File: src/rtl/tinyvga_demo_pkg.sv
// Shared types and constants for the tinyvga demo sequencer.
package tinyvga_demo_pkg;

  typedef enum logic [1:0] {
    RESET_PROJ = 2'd0,
    FADE_IN    = 2'd1,
    SHOW       = 2'd2,
    FADE_OUT   = 2'd3
  } state_t;

  // Pattern-generator mode per scene; entry [0] is scene 0.
  localparam logic [7:0][3:0] SCENE_MODES = {4'd6, 4'd7, 4'd4, 4'd2,
                                             4'd5, 4'd3, 4'd4, 4'd1};

  localparam int SHOW_FRAMES_DEF = 180;
  localparam int FADE_FRAMES_DEF = 4;
  localparam int RST_CYCLES_DEF  = 16;
  localparam bit VS_ACTIVE_DEF   = 1'b0;

  function automatic logic [3:0] scene_mode(input logic [2:0] s);
    return SCENE_MODES[s];
  endfunction

endpackage

File: src/rtl/tinyvga_frame_tick.sv
// Registers vsync and emits a one-cycle pulse after it enters the active level.
module tinyvga_frame_tick #(
  parameter bit VS_ACTIVE = 1'b0
) (
  input  logic clk,
  input  logic rst_n,
  input  logic vsync,
  output logic frame_tick
);

  logic vs_q;

  // History starts at the inactive level so reset never fakes an edge.
  always_ff @(posedge clk or negedge rst_n) begin
    if (!rst_n) begin
      vs_q       <= ~VS_ACTIVE;
      frame_tick <= 1'b0;
    end else begin
      vs_q       <= vsync;
      frame_tick <= (vsync == VS_ACTIVE) && (vs_q != VS_ACTIVE);
    end
  end

endmodule

File: src/rtl/tinyvga_demo_sequencer.sv
// Scene sequencer: reset the pattern generator, fade depth up, hold, fade down,
// step to the next scene. A manual override freezes the sequence.
module tinyvga_demo_sequencer
  import tinyvga_demo_pkg::*;
#(
  parameter int SHOW_FRAMES = SHOW_FRAMES_DEF,
  parameter int FADE_FRAMES = FADE_FRAMES_DEF,
  parameter int RST_CYCLES  = RST_CYCLES_DEF,
  parameter bit VS_ACTIVE   = VS_ACTIVE_DEF
) (
  input  logic       clk,
  input  logic       rst_n,
  input  logic       vsync,
  input  logic       manual_en,
  input  logic [3:0] manual_mode,
  input  logic [2:0] manual_depth,
  input  logic       advance,
  input  logic       hold,
  output logic [3:0] mode,
  output logic [2:0] depth,
  output logic       proj_rst_n,
  output logic [2:0] scene,
  output logic       fading
);

  localparam int FMAX = (SHOW_FRAMES > FADE_FRAMES) ? SHOW_FRAMES : FADE_FRAMES;
  localparam int FW   = $clog2(FMAX + 1);
  localparam int CW   = $clog2(RST_CYCLES + 1);

  state_t        state;
  logic [FW-1:0] frame_cnt;
  logic [CW-1:0] cyc_cnt;
  logic          manual_q;
  logic          frame_tick;
  logic          tick;

  tinyvga_frame_tick #(.VS_ACTIVE(VS_ACTIVE)) u_frame_tick (
    .clk        (clk),
    .rst_n      (rst_n),
    .vsync      (vsync),
    .frame_tick (frame_tick)
  );

  // Ticks arriving under manual override are dropped, not deferred.
  assign tick   = frame_tick & ~manual_en;
  assign fading = ~manual_en & ((state == FADE_IN) || (state == FADE_OUT));

  // Sequencer FSM with registered outputs; manual override takes priority.
  always_ff @(posedge clk or negedge rst_n) begin
    if (!rst_n) begin
      state      <= RESET_PROJ;
      scene      <= 3'd0;
      depth      <= 3'd0;
      mode       <= scene_mode(3'd0);
      proj_rst_n <= 1'b0;
      frame_cnt  <= '0;
      cyc_cnt    <= '0;
      manual_q   <= 1'b0;
    end else begin
      manual_q <= manual_en;
      if (manual_en) begin
        mode       <= manual_mode;
        depth      <= manual_depth;
        proj_rst_n <= 1'b1;
      end else if (manual_q) begin
        // Leaving manual: restart the current scene from a clean reset.
        state      <= RESET_PROJ;
        frame_cnt  <= '0;
        cyc_cnt    <= '0;
        depth      <= 3'd0;
        proj_rst_n <= 1'b0;
        mode       <= scene_mode(scene);
      end else begin
        case (state)
          RESET_PROJ: begin
            if (cyc_cnt == CW'(RST_CYCLES - 1)) begin
              state      <= FADE_IN;
              cyc_cnt    <= '0;
              frame_cnt  <= '0;
              proj_rst_n <= 1'b1;
            end else begin
              cyc_cnt <= cyc_cnt + CW'(1);
            end
          end
          FADE_IN: begin
            if (tick) begin
              if (frame_cnt == FW'(FADE_FRAMES - 1)) begin
                frame_cnt <= '0;
                depth     <= depth + 3'd1;
                if (depth == 3'd6) state <= SHOW;
              end else begin
                frame_cnt <= frame_cnt + FW'(1);
              end
            end
          end
          SHOW: begin
            // advance beats a coincident tick and ignores hold.
            if (advance) begin
              state     <= FADE_OUT;
              frame_cnt <= '0;
            end else if (tick && !hold) begin
              if (frame_cnt == FW'(SHOW_FRAMES - 1)) begin
                state     <= FADE_OUT;
                frame_cnt <= '0;
              end else begin
                frame_cnt <= frame_cnt + FW'(1);
              end
            end
          end
          FADE_OUT: begin
            if (tick) begin
              if (frame_cnt == FW'(FADE_FRAMES - 1)) begin
                frame_cnt <= '0;
                depth     <= depth - 3'd1;
                if (depth == 3'd1) begin
                  scene      <= scene + 3'd1;
                  mode       <= scene_mode(scene + 3'd1);
                  state      <= RESET_PROJ;
                  cyc_cnt    <= '0;
                  proj_rst_n <= 1'b0;
                end
              end else begin
                frame_cnt <= frame_cnt + FW'(1);
              end
            end
          end
          default: state <= RESET_PROJ;
        endcase
      end
    end
  end

endmodule
File: config.mk
export PLATFORM = ihp-sg13g2
export DESIGN_NAME = tinyvga_demo_sequencer
export DESIGN_NICKNAME = d
export VERILOG_FILES = /design/src/rtl/tinyvga_demo_pkg.sv /design/src/rtl/tinyvga_frame_tick.sv /design/src/rtl/tinyvga_demo_sequencer.sv
export SDC_FILE = /design/constraint.sdc
export NUM_CORES = 1
export LEC_CHECK = 0
export ABC_AREA = 1
export BUFFER_PORTS_ARGS = -buffer_cell sg13g2_buf_2
export CORE_MARGIN = 22
export CORE_UTILIZATION = 45
export DETAILED_ROUTE_END_ITERATION = 8
export PLACE_DENSITY = 0.66
export SLEW_MARGIN = 20
export SYNTH_ARGS = -nofsm -noshare
export SYNTH_HDL_FRONTEND = slang
export SYNTH_SLANG_ARGS = --single-unit
File: constraint.sdc
create_clock -name clk -period 1.1 [get_ports clk]
set_input_delay 0.11 -clock clk [delete_from_list [all_inputs] [get_ports clk]]
set_output_delay 0.11 -clock clk [all_outputs]
set_load 0.01 [all_outputs]
# Word level (Yosys, flattened, before mapping)

Memory sizes are Yosys's and may differ from the RTL's.
Index checks and enable logic that the tools add are counted.

Bitwise logic cells: 5
Reductions and logical operators: 20
$add $sub $neg: 5
Magnitude comparators: 2
Equal/unequal tests: 24
Multiplexer cells: 48

Operators with widths:

| operator                                                                | number |
|---|---|
| 8-bit 2-to-1 mux                                                        | 7 |
| 4-bit 2-to-1 mux                                                        | 8 |
| 5-bit 2-to-1 mux                                                        | 5 |
| 8-bit case mux with 3 select lines                                      | 1 |
| 2-bit 2-to-1 mux                                                        | 11 |
| 4-bit inequality test, second input constant                            | 5 |
| 3-bit 2-to-1 mux                                                        | 6 |
| 5-bit AND reduction                                                     | 3 |
| 3-bit nonzero test                                                      | 5 |
| 3-bit by 2-bit inequality test with 1-bit output, second input constant | 4 |
| 4-bit by 3-bit inequality test with 1-bit output, second input constant | 3 |
| 5-bit case mux with 2 select lines                                      | 1 |
| 10-bit AND reduction                                                    | 1 |
| 3-bit inequality test, second input constant                            | 3 |
| 8-bit by 1-bit adder with 8-bit output, second input constant           | 1 |
| 8-bit by 2-bit equality test with 1-bit output, second input constant   | 1 |
| 8-bit equality test, second input constant                              | 1 |
| 3-bit by 4-bit < comparator with 1-bit output, second input constant    | 2 |
| 2-bit case mux with 4 select lines                                      | 1 |
| 4-bit AND reduction                                                     | 2 |
| 4-bit nonzero test                                                      | 2 |
| 3-bit by 1-bit adder with 3-bit output, second input constant           | 2 |
| 1-bit 2-to-1 mux                                                        | 6 |
| 3-bit case mux with 2 select lines                                      | 1 |
| 17 further kinds                                                        | 22 |

Register bits: 29
Bits in read-only memories: 64
Memories kept: 2
Output and inout port bits: 12
Word-level logic and storage cells: 116

Memories:

| name             | words | width | rd ports | clocked after memory_dff | wr ports | RTL line               | RTL |
|---|---|---|---|---|---|---|---|
| (name not given) | 8     | 4     | 1        | 0                        | 0        | tinyvga_demo_pkg.sv:21 | `return SCENE_MODES[s];` |
| (name not given) | 8     | 4     | 1        | 0                        | 0        | tinyvga_demo_pkg.sv:21 |  |

# Longest topological paths before layout

Gate-level depths: netlist of run 1.

Depth after elaboration: 9
Mapped depth: 10
Mapped depth without buffers: 10

# Hierarchy

A second synthesis of run 1 with hierarchy kept.

Cells, all modules: 235
Area total of the unflattened synthesis: 3213.3 um2

Modules (own cells, without submodules):

| module                 | cells each | sequential area each (um2) | instances | area an instance (um2) |
|---|---|---|---|---|
| tinyvga_demo_sequencer | 231        | 1322.7                     | 1         | 3099.0 |
| tinyvga_frame_tick     | 4          | 98.0                       | 1         | 114.3 |

# Least setup slack after synthesis of run 1

Ideal clock, no wire load.

Kind: reg2reg
Start point: register depth[0]
End point: register scene[1]
Setup time: 127 ps
Slack: 109 ps
Stages on the path, launching flop included: 7
Arrival time: 863 ps
Required time: 973 ps
Period minus slack after synthesis: 991 ps
Cell sequence: dfrbpq_1 nand3_1 nor2_1 nand4_1 nor2_2 nand2b_1 o21ai_1

Longest elaborated chain between the ends: 2

Ends and longest elaborated chain:

| element                                        | RTL line                      | RTL |
|---|---|---|
| start: declaration                             | tinyvga_demo_sequencer.sv:20  | `output logic [2:0] depth,` |
| start signal: assignment                       | tinyvga_demo_sequencer.sv:63  | `depth <= manual_depth;` |
| start signal: assignment                       | tinyvga_demo_sequencer.sv:89  | `depth <= depth + 3'd1;` |
| start signal: assignment                       | tinyvga_demo_sequencer.sv:114 | `depth <= depth - 3'd1;` |
| 3-bit by 1-bit equality test with 1-bit output | tinyvga_demo_sequencer.sv:115 | `if (depth == 3'd1) begin` |
| 6-bit AND reduction (no source line)           | -                             |  |
| end signal: assignment                         | tinyvga_demo_sequencer.sv:116 | `scene <= scene + 3'd1;` |
| end: declaration                               | tinyvga_demo_sequencer.sv:22  | `output logic [2:0] scene,` |

No other way between the ends.
A chain may end at the register's enable or synchronous reset.

# Worst setup path in the final report of run 1

Start point: register frame_cnt[2]
End point: register scene[2]

Longest elaborated chain between the ends: 2

Ends and longest elaborated chain:

| element                                        | RTL line                      | RTL |
|---|---|---|
| start: declaration                             | tinyvga_demo_sequencer.sv:31  | `logic [FW-1:0] frame_cnt;` |
| start signal: assignment                       | tinyvga_demo_sequencer.sv:92  | `frame_cnt <= frame_cnt + FW'(1);` |
| start signal: assignment                       | tinyvga_demo_sequencer.sv:106 | `frame_cnt <= frame_cnt + FW'(1);` |
| start signal: assignment                       | tinyvga_demo_sequencer.sv:123 | `frame_cnt <= frame_cnt + FW'(1);` |
| 8-bit by 2-bit equality test with 1-bit output | tinyvga_demo_sequencer.sv:112 | `if (frame_cnt == FW'(FADE_FRAMES - 1)) begin` |
| 6-bit AND reduction (no source line)           | -                             |  |

No other way between the ends.

==> reports/metrics.csv, run 1 <==
metric,value,unit
slew_headroom,0.9008,
grt_antenna_before_repair,0,
path_class,reg2reg,
ys_seq_elements,29,
syn2layout_area_growth,22.64,%
start_util,0.4751,
gp_congestion,0.4947,
slew_viol_final,0,
cap_violations,0,
clock_latency,0.23,ns
hp-start,manual_mode[3],
netlist_area,3150,µm²
die_area,16300,µm²
ys_seq_area_frac,0.4510,
clock-sinks,29,
p_comb_frac,0.226,
grt-ovfl-total,0,
p_leak,184.1,nW
worst_pin_slew,0.2488,ns
cts_tree,done,
yosys-top-cells-area,"dfrbpq_1, nand2_1, o21ai_1, nor2_1, nand3_1",
p_sw_frac,0.2485,
required,1.20,ns
drv_fanout,0,
nFillCells,402,
grt_max_degree,9,
io_pins,25,
ff2ff_path_depth,8,
rrSetupSlack,0.05,ns
final.period_utilization,0.9542,
die_height,127.7,µm
cts_buffers,9,
tap_cells,0,
routed_wl,5901,µm
wl_metal3,2597,µm
setup_ws,0.05042,ns
cts.root.buffer_cell,buf_4,
worstSetupEndpointType,register,
vdd_drop_max,7.085,mV
ant_nets,0,
rr_startpoint,frame_cnt[2],
via_per_inst,5.321,
drc_errors,0,
timing.final.crit_period,1.050,ns
num_vias,1660,
dr.pass1.iters,4,
dpl.hpwl,4508,µm
syn_nets,252,
yosys.cell_types.count,24,
hold_class,in2reg,
syn_inst,239,
dr_wl_metal4,85,µm
path_clk_slew,0.04,ns
grt_pass1_vias,1675,
htreeDepth,3,
yosysTopAreaCell,dfrbpq_1,
setup_violations,0,
synth_area_per_cell,13.18,µm²
rsz0062_at_grt,yes,
fp.coreArea,6630,µm²
arrival,1.14,ns
p_seq_frac,0.575,
reg2reg_to,scene[2],
critPathMaxFanout,5,
wl_metal2,3217,µm
internal-power,0.002198,W
drive_gt1_frac,0.2179,
fin_nets,324,
grt_use_total,0.05363,
holdPathEnd,mode[3],
skew,0.005171,ns
pre_cts_ws,0.02399,ns
p_per_area,757.3,nW/µm²
numPortBuffers,24,
netlist.area_leader.share,0.4510,
die_x,127.7,µm
finalHoldViolCount,0,
switching_power,0.0007270,W
clock_power_share,0.199,
fmax,0.9528,GHz
diodes,0,
grt_pass1_wl,9432,µm
clockBufferDepth,2,
fin_hold_ws,0.05767,ns
rows,21,
dr.first_iter.drc_count,77,
outcome,"complete, no violations",
wl_per_cell,18.91,µm
hold_depth,3,
cp-start-kind,register,
synth-warning-count,1,
==> worst max-delay path, stage by stage, from the launching register on <==
cell	delay [ns]
dfrbpq_2	0.20
inv_4	0.03
nand3_1	0.12
nor2b_2	0.11
nand4_1	0.10
buf_2	0.12
nor2_2	0.12
nand2_1	0.07
o21ai_1	0.05
==> Yosys cell counts <==
master	n
nand2_1	54
dfrbpq_1	29
inv_1	27
nor2_1	26
o21ai_1	24
nand3_1	20
a21oi_1	15
nand2b_1	7
nor3_1	7
xnor2_1	5
nand2_2	4
nor2b_1	4
inv_2	3
a22oi_1	2
nand4_1	2
nor2b_2	2
a21o_1	1
and2_1	1
buf_1	1
buf_4	1
inv_4	1
nor2_2	1
nor3_2	1
xor2_1	1
==> power by group through the flow <==
stage	clock network (W)	logic, W	registers [W]
after floorplan	0	0.000366	0.00169
after global placement	0	0.000609	0.00167
after detailed placement	0	0.000612	0.00168
after CTS	0.000598	0.000618	0.00166
after global routing	0.000645	0.000747	0.00169
final	0.000583	0.000661	0.00168
==> worst max-delay path by stage <==
stage | from | endpoint | slack [ns] | cells past startpoint
2_1_floorplan | depth[0] | scene[1] | 0.11 | 6
3_3_place_gp | frame_cnt[2] | scene[2] | 0.04 | 8
3_5_place_dp | frame_cnt[2] | scene[1] | 0.02 | 8
4_1_cts | frame_cnt[2] | scene[2] | 0.006 | 8
5_1_grt | frame_cnt[2] | scene[1] | -0.03 | 8
6_report | frame_cnt[2] | scene[2] | 0.05 | 8
==> repair_timing <==
item / CTS / global route
hold endpoints to repair: 2 / 0
endpoints found under the setup margin: 0 / 24
gates resized for setup: 0 / 21
hold buffers: 1 / 0
setup buffers: 0 / 8
==> through the flow <==
| stage | setup TNS, ns | instance area (µm²) | cells | util | power (W) |
|---|---|---|---|---|---|
| 6_report | 0 | 3863 | 312 | 0.5826 | 0.002925 |
| 3_3_place_gp | 0 | 3573 | 291 | 0.5389 | 0.002284 |
| 2_1_floorplan | 0 | 3150 | 239 | - | 0.002052 |
| 3_5_place_dp | 0 | 3573 | 291 | 0.5389 | 0.002288 |
| 5_1_grt | -0.06925 | 3863 | 312 | 0.5826 | 0.003085 |
| 4_1_cts | 0 | 3736 | 304 | 0.5635 | 0.002879 |
==> cell type report <==
type / instances / area, µm² / share of cell area
Multi-Input combinational cell: 177 / 1568 / 0.4058
Inverter: 31 / 185.1 / 0.04791
Timing Repair Buffer: 63 / 531.6 / 0.1376
Sequential cell: 29 / 1432 / 0.3706
Clock buffer: 9 / 130.6 / 0.03382
Clock inverter: 3 / 16.33 / 0.004227
==> kinds of logic after synthesis <==
group                  count (synthesis)  share of synthesized area
XOR/XNOR                               6                    0.02765
buffers and inverters                 33                    0.06394
flip-flops                            29                     0.4510
AO/OA/AOI/OAI                         42                     0.1233
AND/OR/NAND/NOR                      129                     0.3341
==> sequential cells by signal, summed over array words and instances, names as in the netlist <==
| name | cells |
|---|---|
| frame_cnt | 8 |
| cyc_cnt | 5 |
| mode | 4 |
| depth | 3 |
| scene | 3 |
| state | 2 |
| manual_q | 1 |
| proj_rst_n | 1 |
| u_frame_tick.frame_tick | 1 |
| u_frame_tick.vs_q | 1 |
==> placed cells by master, fill, tap and decap left out, types with 6 or more instances in the layout <==
cell type	n
nand2_2	7
buf_1	32
dfrbpq_1	23
nand2_1	51
nor2_1	22
nor3_1	6
a21oi_1	15
inv_1	29
dfrbpq_2	6
nand2b_1	7
o21ai_1	24
buf_4	11
buf_2	28
nand3_1	20
==> per-layer routing <==
| metal | global-route usage | share of wire | vias up |
|---|---|---|---|
| Metal1 | - | - | 941 |
| Metal2 | 0.1370 | 0.55 | 706 |
| Metal5 | 0 | 0 | - |
| Metal3 | 0.08413 | 0.44 | 13 |
| Metal4 | 0 | 0.014 | 0 |
(Power assumes the default switching activity.)
==> run 2: changes to the inputs <==
Settings changed: BUFFER_PORTS_ARGS -buffer_cell sg13g2_buf_2 to unset, DONT_BUFFER_PORTS set to 1, PLACE_DENSITY 0.66 to unset.
==> reports/metrics.csv, run 2 (synthesis gave the netlist of run 1 again) <==
metric,value,unit,change
die_height,127.7,µm,unchanged
slowest_stage,dfrbpq_2,,
required,1.19,ns,about the same
wl_metal2,3213,µm,-0.12%
path_cells,inv_4 -> nand3_1 -> nor2b_2 -> buf_1 -> nand4_1 -> buf_1 -> nand2_2 -> nand2_2 -> o21ai_1,,
worst_pin_slew,0.2373,ns,-0.01153 ns
dpl-instance-area,3311,µm²,-7.3%
ant_nets,0,,unchanged
fin_hold_ws,0.02212,ns,-0.03555 ns
largest-register,frame_cnt,,
grt_use_total,0.05464,,+0.001015
top_regs,"frame_cnt: 8 flops, cyc_cnt: 5 flops, mode: 4 flops",,
gp_congestion,0.5029,,+1.7%
cp.buffers_inverters,3,,+1
final_cells,289,,-7.4%
die_x,127.7,µm,unchanged
drive_gt1_frac,0.1488,,-0.06916
arrival,1.16,ns,+0.02 ns
hold_class,in2reg,,
diodes,0,,unchanged
wl_metal3,2665,µm,+2.6%
slew_headroom,0.9054,,+0.004598
routed_wl,6025,µm,+2.1%
path_class,reg2reg,,
utilization,0.5567,,-0.02600
cap_violations,0,,unchanged
fin_nets,301,,-7.1%
htreeDepth,3,,unchanged
critPathMaxFanout,4,,-1
cts.root.buffer_cell,buf_4,,
cp-start-kind,register,,
wl_per_cell,20.85,µm,+10%
clock_latency,0.23,ns,about the same
p_per_area,784.3,nW/µm²,+3.6%
start_util,0.4751,,unchanged
highest_layer,Metal5,,
io_pins,25,,unchanged
fp.coreArea,6630,µm²,unchanged
nFillCells,397,,-1.2%
layout_commonest_cell,nand2_1,,
syn2layout_area_growth,17.17,%,
tap_cells,0,,unchanged
grt-ovfl-total,0,,unchanged
rows,21,,unchanged
final_area,3690,µm²,-4.5%
setup_violations,0,,unchanged
cp_slowest_stage_delay,0.20,ns,about the same
grt_antenna_before_repair,0,,unchanged
dp.cells,259,,-11%
path_clk_slew,0.04,ns,about the same
grt_pass1_vias,1594,,-4.8%
drv_fanout,0,,unchanged
dr_wl_metal4,145,µm,+71%
slew_viol_final,0,,unchanged
numPortBuffers,0,,-100%
cts_buffers,9,,unchanged
finalSetupTns,0,ns,unchanged
grt_pass1_wl,9468,µm,+0.38%
worstSetupEndpointType,register,,
dr.first_iter.drc_count,78,,+1.3%
cts_tree,done,,
skew,0.009977,ns,+0.004806 ns
clock-sinks,29,,unchanged
layout_common_cells,"nand2_1, buf_1, inv_1",,
timing.final.crit_period,1.062,ns,+0.01221 ns
grt_max_degree,24,,+15
finalHoldViolCount,0,,unchanged
via_per_inst,5.657,,+6.3%
fmax,0.9418,GHz,-1.1%
drc_errors,0,,unchanged
dr.pass1.iters,4,,unchanged
clockBufferDepth,2,,unchanged
p_leak,196.5,nW,+6.8%
dpl.hpwl,4260,µm,-5.5%
largest_reg_flops,8,,unchanged
vdd_drop_max,14.21,mV,+100%
critPathTopFamily,simple AND/OR/NAND/NOR gates,,
final.period_utilization,0.9653,,+0.01110
die_area,16300,µm²,unchanged
num_vias,1635,,-1.5%
outcome,"complete, no violations",,
rsz0062_at_grt,yes,,
[run 2: cell types whose count changed in the layout (fill, tap and decap cells not counted), moves of 2 or more]
cell	change
nand2_2	+4
dlygate4sd3_1	+4
inv_2	+2
nor2_1	+3
nor2_2	-3
nand2_1	-4
buf_2	-26
[run 2: area by class of cell]
class,count,area [µm²],area share
Sequential cell,29,1432,0.3879
Clock inverter,3,16.33,0.004425
Timing Repair Buffer,40,362.9,0.09833
Multi-Input combinational cell,177,1566,0.4243
Clock buffer,9,130.6,0.03540
Inverter,31,183.3,0.04966
[run 2: timing repair]
action / CTS / global route
hold buffers: 5 / 0
hold endpoints to repair: 27 / 0
setup buffers: 0 / 9
resized for setup: 0 / 20
setup endpoints to repair: 0 / 24
[run 2: power by group]
group	internal, W	switching [W]	total [W]
clock network	0.000306	0.000267	0.000574
logic	0.000252	0.000364	0.000616
registers	0.00161	0.0000912	0.00170
total	0.00217	0.000723	0.00289
[run 2: routing by layer]
metal   global-route usage  up-vias
Metal1                   -      897
Metal2              0.1364      706
Metal3             0.08812       30
Metal4                   0        2
Metal5                   0        -
[run 2: worst paths after layout]
kind                                   start                       to  slack, ns  depth (start not counted)
hold / removal                     manual_en                 depth[2]       0.02                          2
hold reg to reg            u_frame_tick.vs_q  u_frame_tick.frame_tick       0.23                          1
min in group asynchronous              rst_n                 depth[2]       0.53                          1
max in group asynchronous              rst_n                  mode[1]       0.24                          3
setup / recovery                frame_cnt[2]                 depth[1]       0.04                          9
setup reg to reg                frame_cnt[2]                 depth[1]       0.04                          9
[run 2: stage by stage]
| step | setup WS (ns) | total power [W] |
|---|---|---|
| floorplan | 0.1093 | 0.002052 |
| global placement | 0.03439 | 0.002222 |
| detailed placement | 0.02411 | 0.002228 |
| CTS | 0.004236 | 0.002835 |
| global route | -0.04231 | 0.003045 |
| finish | 0.03821 | 0.002894 |
==> run 3: changes to the inputs <==
Settings changed: CELL_PAD_IN_SITES_DETAIL_PLACEMENT set to 1, CELL_PAD_IN_SITES_GLOBAL_PLACEMENT set to 2, CORE_UTILIZATION 45 to 39, GPL_ROUTABILITY_DRIVEN set to 0, PLACE_DENSITY_LB_ADDON set to 0.1.
==> reports/metrics.csv, run 3 (synthesis gave the netlist of run 1 again) <==
metric,value,unit,change
grt_pass1_wl,11170,µm,+18%
setup_violations,0,,unchanged
worstSetupEndpointType,register,,
via_per_inst,5.762,,+1.9%
diodes,0,,unchanged
grt_use_total,0.05820,,+0.003554
drv_fanout,0,,unchanged
rows,23,,+9.5%
clockBufferDepth,2,,unchanged
fin_nets,319,,+6.0%
vdd_drop_max,5.821,mV,-59%
grt_max_degree,23,,-4.2%
rr_startpoint,frame_cnt[2],,
hold_depth,2,,unchanged
skew,0.002506,ns,-0.007471 ns
finalSetupTns,0,ns,unchanged
fp.coreArea,7804,µm²,+18%
io_pins,25,,unchanged
top_regs,"frame_cnt: 8 flops, cyc_cnt: 5 flops, mode: 4 flops",,
setup_ws,0.01358,ns,-0.02463 ns
wl_per_cell,24.28,µm,+16%
cts_buffers,9,,unchanged
clock-sinks,29,,unchanged
slew_headroom,0.8948,,-0.01052
timing.final.crit_period,1.086,ns,+0.02463 ns
die_x,133.9,µm,+4.9%
tap_cells,0,,unchanged
finalPower,0.003028,W,+4.6%
ant_nets,0,,unchanged
largest-register,frame_cnt,,
drc_errors,0,,unchanged
start_util,0.4036,,-0.07147
rsz0062_at_grt,yes,,
layout_commonest_cell,buf_1,,
routed_wl,7453,µm,+24%
pre_cts_ws,-0.03514,ns,-0.05925 ns
grt_pass1_vias,1818,,+14%
p_per_area,773.4,nW/µm²,-1.4%
fmax,0.9205,GHz,-2.3%
num_vias,1769,,+8.2%
numPortBuffers,0,,unchanged
path_class,reg2reg,,
hold_class,in2reg,,
p_leak,229.4,nW,+17%
ff2ff_path_depth,8,,-1
cap_violations,0,,unchanged
wl_metal2,4115,µm,+28%
layout_common_cells,"buf_1, nand2_1, inv_1",,
dr_wl_metal4,105,µm,-28%
slew_viol_final,0,,unchanged
holdPathEnd,depth[0],,
grt_antenna_before_repair,0,,unchanged
htreeDepth,3,,unchanged
drive_gt1_frac,0.2280,,+0.07922
reg2reg_to,depth[2],,
outcome,"complete, no violations",,
die_height,133.9,µm,+4.9%
path_clk_slew,0.04,ns,about the same
slowest_stage,dfrbpq_2,,
worst_pin_slew,0.2637,ns,+0.02638 ns
dpl-instance-area,3339,µm²,+0.82%
hp-start,manual_en,,
wl_metal3,3232,µm,+21%
cp-start-kind,register,,
cts_tree,done,,
grt-ovfl-total,0,,unchanged
final.period_utilization,0.9877,,+0.02239
utilization,0.5017,,-0.05491
path_cells,inv_4 -> nand3_1 -> nor2b_2 -> buf_1 -> nand4_1 -> buf_2 -> nand3_1 -> nand3_1,,
clock_latency,0.23,ns,about the same
final_area,3915,µm²,+6.1%
dr.first_iter.drc_count,72,,-7.7%
cpMostUsedCell,nand3_1,,
cts.root.buffer_cell,buf_4,,
rrSetupSlack,0.01,ns,-0.02 ns
highest_layer,Metal4,,
arrival,1.19,ns,+0.03 ns
finalHoldViolCount,0,,unchanged
die_area,17920,µm²,+10%
dr.pass1.iters,4,,unchanged
critPathMaxFanout,5,,+1
dpl.hpwl,5266,µm,+24%
syn2layout_area_growth,24.31,%,
required,1.20,ns,about the same
largest_reg_flops,8,,unchanged
cp_slowest_stage_delay,0.20,ns,about the same
[run 3: cell count changes in the layout (fill, tap and decap cells not counted), sizes merged]
| cell | change |
|---|---|
| buf | +18 |
[run 3: per-layer routing]
layer	GRT usage	up-vias
Metal2	0.1510	802
Metal1	-	936
Metal3	0.08960	31
Metal5	0	-
Metal4	0	0
[run 3: how the worst max path moves through the flow]
stage                       from           end  slack [ns]
floorplan               depth[0]      scene[1]        0.11
global placement      cyc_cnt[0]  frame_cnt[3]        0.03
detailed placement    cyc_cnt[0]  frame_cnt[6]       -0.04
CTS                   cyc_cnt[0]  frame_cnt[1]       0.002
global route        frame_cnt[2]      depth[2]       -0.05
finish              frame_cnt[2]      depth[2]        0.01
[run 3: area by class of cell]
cell class                      count  area (µm²)
Clock buffer                        9       130.6
Clock inverter                      3       16.33
Fill cell                         579        3888
Inverter                           31       190.5
Multi-Input combinational cell    177        1635
Sequential cell                    29        1439
Timing Repair Buffer               58       504.4
[run 3: worst max-delay path, delay by kind of cell, from the launching register on]
family | cells | cell delay [ns]
buffers and inverters | 3 | 0.26
flip-flops | 1 | 0.20
AND/OR/NAND/NOR | 5 | 0.50
[run 3: power by group]
part | switching, W | total, W | internal (W)
sequential | 0.0000907 | 0.00171 | 0.00162
clock | 0.000277 | 0.000584 | 0.000307
combinational | 0.000429 | 0.000733 | 0.000303
total | 0.000797 | 0.00303 | 0.00223
[run 3: stage by stage]
step	hold WS [ns]	cells
2_1_floorplan	0.1422	239
3_3_place_gp	0.1494	266
3_5_place_dp	0.1494	266
4_1_cts	0.01627	293
5_1_grt	-0.0002321	307
6_report	0.01370	307
[run 3: repair_timing]
action | in CTS | in global routing
endpoints found under the hold margin | 26 | 0
setup endpoints to repair | 8 | 33
pin swaps | 2 | 12
resized for setup | 4 | 47
hold buffers | 5 | 0
setup buffers | 10 | 13
